--- src/rtl/vga_text_pkg.sv ---
// Shared text-mode geometry, command sequencer state encoding and clear opcode.
package vga_text_pkg;

  localparam int COLS   = 80;
  localparam int ROWS   = 30;
  localparam int ADDR_W = 12;

  localparam logic [7:0] CLEAR_OP = 8'hFF;

  typedef enum logic [2:0] {
    S_COL   = 3'd0,
    S_ROW   = 3'd1,
    S_CHAR  = 3'd2,
    S_WRITE = 3'd3,
    S_CLEAR = 3'd4
  } state_t;

endpackage

--- src/rtl/char_cmd_ctrl.sv ---
// Assembles (col, row, char) UART bytes into one character-buffer write with a ready/valid stall.
// Optional screen clear (column byte 0xFF) enabled by defining CHAR_CMD_CLEAR_EN.
module char_cmd_ctrl #(
  parameter int COLS        = vga_text_pkg::COLS,
  parameter int ROWS        = vga_text_pkg::ROWS,
  parameter int ADDR_W      = vga_text_pkg::ADDR_W,
  parameter int TIMEOUT_CYC = 4340
) (
  input  logic              clk_i,
  input  logic              rst_i,
  input  logic [7:0]        rx_data_i,
  input  logic              rx_valid_i,
  output logic              wr_en_o,
  output logic [ADDR_W-1:0] wr_addr_o,
  output logic [7:0]        wr_data_o,
  input  logic              wr_ready_i,
  output logic              err_o,
  output logic              busy_o
);

  import vga_text_pkg::*;

  localparam int              TW       = $clog2(TIMEOUT_CYC + 1);
  localparam logic [TW-1:0]   TMO_LAST = TW'(TIMEOUT_CYC);
  localparam logic [7:0]      COL_LIM  = 8'(COLS);
  localparam logic [7:0]      ROW_LIM  = 8'(ROWS);
`ifdef CHAR_CMD_CLEAR_EN
  localparam logic [ADDR_W-1:0] LAST_ADDR = ADDR_W'(COLS * ROWS - 1);
`endif

  state_t        state;
  logic [7:0]    col_q;
  logic [7:0]    row_q;
  logic [7:0]    pend_q;
  logic          pend_vld;
  logic [TW-1:0] tmo_cnt;
  logic          wr_done;

  // Constant multiply by COLS as a sum of shifted row copies.
  function automatic logic [ADDR_W-1:0] cell_addr(input logic [7:0] row, input logic [7:0] col);
    logic [ADDR_W-1:0] acc;
    acc = ADDR_W'(col);
    for (int i = 0; i < 32; i++) begin
      if (COLS[i]) acc = acc + (ADDR_W'(row) << i);
    end
    return acc;
  endfunction

  // Last handshake of the current write burst (single write, or final clear cell).
  always_comb begin
`ifdef CHAR_CMD_CLEAR_EN
    wr_done = wr_en_o && wr_ready_i && ((state == S_WRITE) || (wr_addr_o == LAST_ADDR));
`else
    wr_done = wr_en_o && wr_ready_i;
`endif
  end

  assign busy_o = (state != S_COL) || pend_vld;

  always_ff @(posedge clk_i) begin
    if (rst_i) begin
      state     <= S_COL;
      wr_en_o   <= 1'b0;
      wr_addr_o <= '0;
      wr_data_o <= '0;
      err_o     <= 1'b0;
      col_q     <= '0;
      row_q     <= '0;
      pend_q    <= '0;
      pend_vld  <= 1'b0;
      tmo_cnt   <= '0;
    end else begin
      err_o <= 1'b0;
      if (rx_valid_i)
        tmo_cnt <= '0;
      else if (((state == S_ROW) || (state == S_CHAR)) && (tmo_cnt != TMO_LAST))
        tmo_cnt <= tmo_cnt + 1'b1;

      case (state)
        S_COL: begin
          if (rx_valid_i) begin
            col_q <= rx_data_i;
            state <= S_ROW;
          end
        end

        S_ROW: begin
          if (rx_valid_i) begin
            row_q <= rx_data_i;
            state <= S_CHAR;
          end else if (tmo_cnt == TMO_LAST) begin
            err_o   <= 1'b1;
            tmo_cnt <= '0;
            state   <= S_COL;
          end
        end

        S_CHAR: begin
          if (rx_valid_i) begin
`ifdef CHAR_CMD_CLEAR_EN
            if (col_q == CLEAR_OP) begin
              wr_en_o   <= 1'b1;
              wr_addr_o <= '0;
              wr_data_o <= rx_data_i;
              state     <= S_CLEAR;
            end else
`endif
            if ((col_q >= COL_LIM) || (row_q >= ROW_LIM)) begin
              err_o <= 1'b1;
              state <= S_COL;
            end else begin
              wr_en_o   <= 1'b1;
              wr_addr_o <= cell_addr(row_q, col_q);
              wr_data_o <= rx_data_i;
              state     <= S_WRITE;
            end
          end else if (tmo_cnt == TMO_LAST) begin
            err_o   <= 1'b1;
            tmo_cnt <= '0;
            state   <= S_COL;
          end
        end

        S_WRITE, S_CLEAR: begin
          if (rx_valid_i && pend_vld) err_o <= 1'b1;
          if (wr_done) begin
            // Held or coincident byte becomes the next column immediately.
            wr_en_o <= 1'b0;
            if (pend_vld) begin
              col_q    <= pend_q;
              pend_vld <= 1'b0;
              state    <= S_ROW;
            end else if (rx_valid_i) begin
              col_q <= rx_data_i;
              state <= S_ROW;
            end else begin
              state <= S_COL;
            end
          end else begin
`ifdef CHAR_CMD_CLEAR_EN
            if (wr_en_o && wr_ready_i) wr_addr_o <= wr_addr_o + 1'b1;
`endif
            if (rx_valid_i && !pend_vld) begin
              pend_q   <= rx_data_i;
              pend_vld <= 1'b1;
            end
          end
        end

        default: state <= S_COL;
      endcase
    end
  end

endmodule

--- config.mk ---
export PLATFORM = asap7
export DESIGN_NAME = char_cmd_ctrl
export DESIGN_NICKNAME = d
export VERILOG_FILES = /design/src/rtl/vga_text_pkg.sv /design/src/rtl/char_cmd_ctrl.sv
export SDC_FILE = /design/constraint.sdc
export NUM_CORES = 1
export LEC_CHECK = 0
export BUFFER_PORTS_ARGS = -buffer_cell BUFx2_ASAP7_75t_R
export CAP_MARGIN = 20
export CORE_UTILIZATION = 31
export CORNER = BC
export DETAILED_ROUTE_END_ITERATION = 12
export PLACE_DENSITY_LB_ADDON = 0.15
export SETUP_SLACK_MARGIN = 50.0
export SLEW_MARGIN = 10
export SYNTH_ARGS = -nofsm -noshare
export SYNTH_HDL_FRONTEND = slang
export SYNTH_SLANG_ARGS = --single-unit
--- constraint.sdc ---
# times in ps, capacitances in fF
create_clock -name clk_i -period 370 [get_ports clk_i]
set_clock_uncertainty 20 [all_clocks]
set_input_delay 74 -clock clk_i [delete_from_list [all_inputs] [get_ports clk_i]]
set_output_delay 74 -clock clk_i [all_outputs]
set_load 0.5 [all_outputs]
# [Yosys cells after proc, flatten, opt, wreduce, memory -nomap -nowiden]
# Cells that the tools add are included.
[totals] out_inout_bits=23 inputBits=12 reg_bits=63
[op_classes] reduce_logical=22 mux=30 bitwise_logic=2 n_eq_ne=10 magnitude_cmp=2 add_sub_neg=3
[op_table] op="$mux W13" n=5
[op_table] op="$mux W8" n=3
[op_table] op="$pmux W8 S2" n=1
[op_table] op="$mux W3" n=5
[op_table] op="$add A13 B1 Y13 const B" n=1
[op_table] op="$eq A13 B13 Y1 const B" n=1
[op_table] op="$ne A13 B13 Y1 const B" n=1
[op_table] op="$add A12 B12 Y12" n=1
[op_table] op="$add A8 B12 Y12" n=1
[op_table] op="$mux W1" n=12
[op_table] op="$pmux W3 S4" n=1
[op_table] op="$ge A8 B5 Y1 const B" n=1
[op_table] op="$ge A8 B7 Y1 const B" n=1
[op_table] op="$ne A2 B2 Y1 const B" n=4
[op_table] op="$reduce_and A2 Y1" n=4
[op_table] op="$eq A3 B2 Y1 const B" n=2
[op_table] op="$reduce_and A3 Y1" n=2
[op_table] op="$reduce_bool A2 Y1" n=3
[op_table] op="$logic_and A1 B1 Y1" n=4
[op_table] op="$reduce_and A4 Y1" n=1
[op_table] op="$reduce_or A2 Y1" n=2
[op_table] op="$eq A3 B1 Y1 const B" n=1
[op_table] op="$eq A3 B3 Y1 const B" n=1
[op_table] op="$logic_not A3 Y1" n=1
[op_table] op="other kinds (7)" n=10

# [Logic depth before layout (Yosys ltp)]
# Gate-level depths: netlist (run 1).
[logic_depth] ltp_word=8 depth_mapped=10

# [Worst setup path after synthesis (run 1)]
# No wires, ideal clock.
[synth_timing] path_type="reg2reg" start="register row_q[3]" end="register wr_addr_o[10]" n_path_buf=0 path_stages_with_launch=7 path_slack_ps=81.3 arrival_time_ps=259.6 setup_ps=9.1 path_cell_list="DFFHQNx1 -> FAx1 -> FAx1 -> MAJx2 -> OR2x2 -> OA211x2 -> AO221x2"
[synth_between] elab_chain_len=4 elab_cells_between_ends=6 classes_between="add/sub: 2; order compare: 1; bitwise: 1; reduce/logical: 2"
[synth_lines] element="start: declaration" line_no="char_cmd_ctrl.sv:33" text="logic [7:0] row_q;"
[synth_lines] element="start signal: assignment" line_no="char_cmd_ctrl.sv:89" text="row_q <= rx_data_i;"
[synth_lines] element="branches (longest 4 deep; another with $add A8 B12 Y12)"
[synth_lines] element="end signal: assignment" line_no="char_cmd_ctrl.sv:113" text="wr_addr_o <= cell_addr(row_q, col_q);"
[synth_lines] element="end: declaration" line_no="char_cmd_ctrl.sv:14" text="output logic [ADDR_W-1:0] wr_addr_o,"
# Parallel ways; which one is timed is not known.
# A chain may end at the register's enable or synchronous reset.

# [Worst setup path in the final report (run 1)]
# Same ends and word-level chain as after synthesis.

==> results of run 1 <==
==> worst min path at each step <==
stage / depth (start not counted) / start / to
2_1_floorplan: 1 / wr_en_o / wr_en_o
3_3_place_gp: 1 / wr_en_o / wr_en_o
3_5_place_dp: 1 / wr_en_o / wr_en_o
4_1_cts: 1 / wr_en_o / wr_en_o
5_1_grt: 2 / rst_i / state[0]
6_report: 1 / wr_en_o / wr_en_o
==> power groups by stage <==
stage               registers (uW)  logic (uW)  clock network (uW)
finish                         284         108                 197
global route                   285         113                 207
CTS                            284         108                 200
detailed placement             293         108                   0
global placement               293         108                   0
floorplan                      287         106                   0
==> layout make-up <==
class | count | area share, %
Sequential cell | 62 | 34.3
Timing Repair Buffer | 38 | 5.37
Inverter | 44 | 3.68
Clock buffer | 14 | 3.13
Tap cell | 90 | 4.98
Multi-Input combinational cell | 232 | 48.5
==> through the flow <==
step           area, um^2  power, uW  utilization (%)  setup slack (ps)  instances
2_1_floorplan        48.3        394                -              81.3        364
3_3_place_gp         51.0        401             33.8              72.7        466
3_5_place_dp         51.0        401             33.8              68.9        466
4_1_cts              52.7        593             34.9              75.3        480
5_1_grt              52.7        606             34.9              62.6        480
6_report             52.7        588             34.9              75.5        480
==> worst max-delay path, delay by kind of cell, from the launching register on <==
family          cells  cell delay [ps]
simple gates        1               18
flops               1               59
fa+ha+maj           3              145
compound gates      2               52
==> cells by family after synthesis <==
family / share of synthesized area (%)
adder cells (fa/ha/maj): 2.23
AO/OA/AOI/OAI: 24.1
XOR/XNOR: 5.67
AND/OR/NAND/NOR: 20.9
flip-flops: 37.4
buffers and inverters: 9.69
==> layout by cell type (no fill, tap or decap), drive strengths merged, types with 10 or more instances in the layout <==
cell type  instances
INV               44
BUF               52
OA211             42
NOR2              15
NAND2             33
AO21              28
AND3              16
DFFHQN            62
XOR2              10
OR3               10
==> layer usage <==
layer,vias to the layer above,share of wire (%)
M1,1282,-
M7,-,0
M3,96,46
M2,1728,45
M4,35,5.5
M5,0,3.3
M6,0,0
==> flip-flops by register name, summed over array words and instances, names as in the netlist <==
signal / cells
tmo_cnt: 13
col_q: 8
row_q: 8
wr_addr_o: 12
state: 2
pend_vld: 1
wr_en_o: 1
err_o: 1
pend_q: 8
wr_data_o: 8
==> impl_metrics.py, run 1 <==
metrics = {
    "status": {
        "status": "completed",
    },
    "power": {
        "intPower_uw": 431,
        "switchingPower_uw": 157,
        "power_density_nw_per_um2": 11200,
        "p_seq_share_pct": 48.3,
        "combPwrFrac_pct": 18.3,
        "p_clk_share_pct": 33.4,
        "swShare_pct": 26.7,
        "ir_drop_mv": 2.13,
        "leakagePower_uw": 0.0336,
    },
    "setup_path": {
        "crit_fanout": 8,
        "rr_worst_depth": 6,
        "crit_path_start": "row_q[3]",
        "reg2reg_to": "wr_addr_o[10]",
        "required_ps": 396,
        "r2r_start": "row_q[3]",
        "r2r_setup_slack_ps": 75,
        "critical_path_class": "reg2reg",
        "cp.arrival_ps": 320,
        "path_cells": "FAx1 -> FAx1 -> MAJx2 -> OR2x2 -> OA211x2 -> AO221x2",
        "slowest_delay_ps": 71,
        "path_common_cell": "FAx1",
        "end_kind": "register",
        "worst_path_max_delay_cell": "FAx1",
        "endpoint": "wr_addr_o[10]",
        "start_kind": "register",
    },
    "route": {
        "wl_m2_um": 403,
        "first_pass_iters": 4,
        "drc": 0,
        "drtAntennaViolNets": 0,
        "via_count": 3141,
        "avgViaCountPerCell": 6.54,
        "wl_m3_um": 409,
        "routed-wl-m4_um": 49,
        "wl_um": 891,
        "wl_per_cell_um": 1.86,
        "drt-initial-drc-count": 80,
    },
    "cts": {
        "cts_post_setup_buffers_inserted": 0,
        "cts_buffer_depth": 2,
        "path_clk_slew_ps": 15,
        "hold_buffers": 0,
        "cts_sinks": 62,
        "clockRootBuffer": "BUFx4",
        "clk_latency_ps": 46,
        "htreeDepth": 3,
        "cts_tree": "built",
        "cts_made_buffers": 9,
        "ctsResizeCount": 0,
    },
    "synthesis": {
        "synth_top_cell_area_share_pct": 37.4,
        "syn_area_um2": 48.3,
        "synth_flop_cell": "DFFHQNx1",
        "yosys_warnings": 1,
        "yosysMostFrequentCell": "DFFHQNx1",
        "synth_cells": 364,
        "yosys.area.top_type": "DFFHQNx1",
        "avgSynthCellArea_um2": 0.133,
        "synthArstFlopShare_pct": 0,
        "ys_top_cells_by_area": "DFFHQNx1, OA211x2, NAND2x1",
        "synth_common_cells": "DFFHQNx1, INVx1, OA211x2",
        "synth_nets": 380,
        "synth-seq-cells": 62,
        "ys_seq_area_share_pct": 37.4,
        "ys_types": 43,
    },
    "timing": {
        "max_freq_mhz": 3400,
        "finalSetupViolations": 0,
        "slew_violations": 0,
        "hold_violations": 0,
        "hold_ws_ps": 23.5,
        "layout_min_cycle_time_ps": 295,
        "tightest_slew_ps": 108,
        "grt_setup_unrepaired": "false",
        "slew_headroom_pct": 66.2,
        "tns_ps": 0,
        "fin_crit_sh_pct": 79.6,
    },
    "floorplan": {
        "core_um2": 151,
        "dieWidth_um": 14.5,
        "std_cell_rows": 45,
        "initial_core_util_pct": 32.0,
        "die_h_um": 14.5,
        "dieArea_um2": 210,
        "pin_count": 35,
    },
    "finish": {
        "fillers": 722,
        "regArea_um2": 18.1,
        "multi_input_area_um2": 25.6,
        "area_growth_syn_to_layout_pct": 9.02,
        "finalNetCount": 403,
        "antennaDiodeCount": 0,
        "drive_gt1_share_pct": 36.4,
    },
    "global_routing": {
        "track_usage_pct": 5.48,
        "grt_pass1_vias": 2975,
        "m3_usage_pct": 10.1,
        "top_usage_layer": "M2",
        "m4_usage_pct": 2.38,
        "grt_pass1_wl_um": 1450,
        "grt_use_m2_pct": 12.7,
        "overflow": 0,
        "grt_max_degree": 29,
    },
    "min_path": {
        "hold_path.class": "reg2reg",
    },
    "placed_design": {
        "place_congestion": 0.527,
        "dp_hpwl_um": 632,
        "portBuffers": 34,
    },
    "job": {
        "drv_cap": 0,
    },
}
No activity file was read; power rests on OpenSTA's default activity.
==> inputs of run 2 (changes only) <==
- clock period: 370 -> 270 ps (I/O delays scaled with it)
==> run 2 against run 1 <==
  * Sequential share of layout area down 3.9 points
  * Utilization up 4.5 points
  * Register-to-register slack worse by 63 ps
  * Fmax up 14%
==> impl_metrics.py, run 2 (synthesis gave the netlist of run 1 again) <==
metrics = {
    "status": {
        "status": "completed",
    },
    "cts": {
        "path_clk_slew_ps": 16,
        "htreeDepth": 3,
        "clockRootBuffer": "BUFx4",
        "cts_sinks": 62,
        "hold_buffers": 0,
        "cts_made_buffers": 9,
        "cts_tree": "built",
        "clk_latency_ps": 46,
        "cts_buffer_depth": 2,
    },
    "finish": {
        "largest_register_ffs": 13,
        "finalNetCount": 456,
        "layout_commonest_cell": "DFFHQNx1",
        "layout_common_cells": "DFFHQNx1, OA211x2, BUFx3",
        "regMostFlops": "tmo_cnt",
        "reg.largest.list": "tmo_cnt (13), wr_addr_o (12)",
        "drive_gt1_share_pct": 46.3,
        "area_growth_syn_to_layout_pct": 23.2,
        "antennaDiodeCount": 0,
    },
    "setup_path": {
        "cp.arrival_ps": 282,
        "start_kind": "register",
        "r2r_start": "col_q[6]",
        "crit_path_start": "col_q[6]",
        "end_kind": "register",
        "critical_path_class": "reg2reg",
        "required_ps": 294,
        "crit_fanout": 4,
    },
    "timing": {
        "finalSetupViolations": 0,
        "hold_violations": 0,
        "fin_crit_sh_pct": 95.5,
        "slew_violations": 0,
        "slew_headroom_pct": 65.6,
        "max_freq_mhz": 3880,
        "hold_ws_ps": 8.56,
        "fin_ws_ps": 12.0,
        "tightest_slew_ps": 110,
        "tns_ps": 0,
        "grt_setup_unrepaired": "true",
        "layout_min_cycle_time_ps": 258,
    },
    "route": {
        "drt-initial-drc-count": 73,
        "via_count": 3408,
        "first_pass_iters": 4,
        "wl_um": 1010,
        "wl_per_cell_um": 1.88,
        "avgViaCountPerCell": 6.37,
        "drtAntennaViolNets": 0,
        "drc": 0,
    },
    "floorplan": {
        "pin_count": 35,
        "std_cell_rows": 45,
        "dieArea_um2": 210,
        "initial_core_util_pct": 32.0,
        "dieWidth_um": 14.5,
        "core_um2": 151,
        "die_h_um": 14.5,
    },
    "global_routing": {
        "grt_pass1_wl_um": 1550,
        "grt_max_degree": 35,
        "overflow": 0,
        "grt_pass1_vias": 3171,
        "track_usage_pct": 5.89,
    },
    "min_path": {
        "min_from": "rst_i",
        "hold_path.class": "in2reg",
    },
    "job": {
        "drv_cap": 0,
    },
    "power": {
        "ir_drop_mv": 3.85,
        "power_density_nw_per_um2": 15900,
        "leakagePower_uw": 0.0422,
    },
    "placed_design": {
        "portBuffers": 34,
        "place_ws_ps": 0.389,
        "place_congestion": 0.518,
        "dp_hpwl_um": 649,
    },
}
-- run 2: cell count changes in the layout (fill, tap and decap cells not counted), moves of 2 or more --
cell      change
DFFHQNx2      +3
INVx1         -3
BUFx4f        +3
BUFx2         -2
DFFHQNx1      -3
BUFx6f       +11
AND3x4        +2
AND3x1        -2
INVx2         +2
BUFx3        +38
BUFx12f       +2
-- run 2: worst max-delay path, cell delays in order, from the launching register on --
cell      delay [ps]
DFFHQNx1          41
INVx2             11
FAx1              39
OR2x2             23
INVx2              7
FAx1              21
MAJx2             26
OR2x2             17
OA211x2           25
AO221x2           25
-- run 2: per-layer routing --
metal / global-route usage (%) / wire [um] / up-vias
M4: 2.11 / 60 / 28
M2: 13.4 / 441 / 1876
M3: 11.1 / 468 / 112
M1: - / - / 1392
M6: 0 / 0 / 0
M7: 0 / 0 / -
M5: 2.26 / 34 / 0
-- run 2: stage by stage --
stage / cells / area, um^2 / util, % / total power (uW)
after floorplan: 364 / 48.4 / - / 540
after global placement: 482 / 52.6 / 34.9 / 561
after detailed placement: 482 / 52.6 / 34.9 / 560
after CTS: 513 / 56.8 / 37.6 / 923
after global routing: 535 / 59.5 / 39.4 / 976
final: 535 / 59.5 / 39.4 / 949
-- run 2: area by class of cell --
class	instances	area (um^2)
clock buffers	16	2.25
fillers	760	91.4
inverters	44	2.01
multi-input cells	234	26.2
flip-flops and latches	62	18.1
well taps	90	2.62
repair buffers	89	8.33
-- run 2: power breakdown --
part           switching [uW]  internal (uW)  leakage, uW
registers                11.5            371       0.0103
logic                    99.6            127       0.0299
clock network             131            209      0.00190
total                     242            707       0.0422
-- run 2: timing repair --
item                       CTS  global route
pin swaps                    8            10
setup endpoints to repair   22            30
gates cloned                 2             2
resized for setup           14            13
setup buffers               13            20
-- run 2: path summary, 6_finish.rpt --
| path | slack (ps) | end | cells after the start |
|---|---|---|---|
| max | 12 | wr_addr_o[10] | 9 |
| min | 9 | wr_addr_o[9] | 2 |
| max reg2reg | 12 | wr_addr_o[10] | 9 |
| min reg2reg | 23 | wr_en_o | 1 |
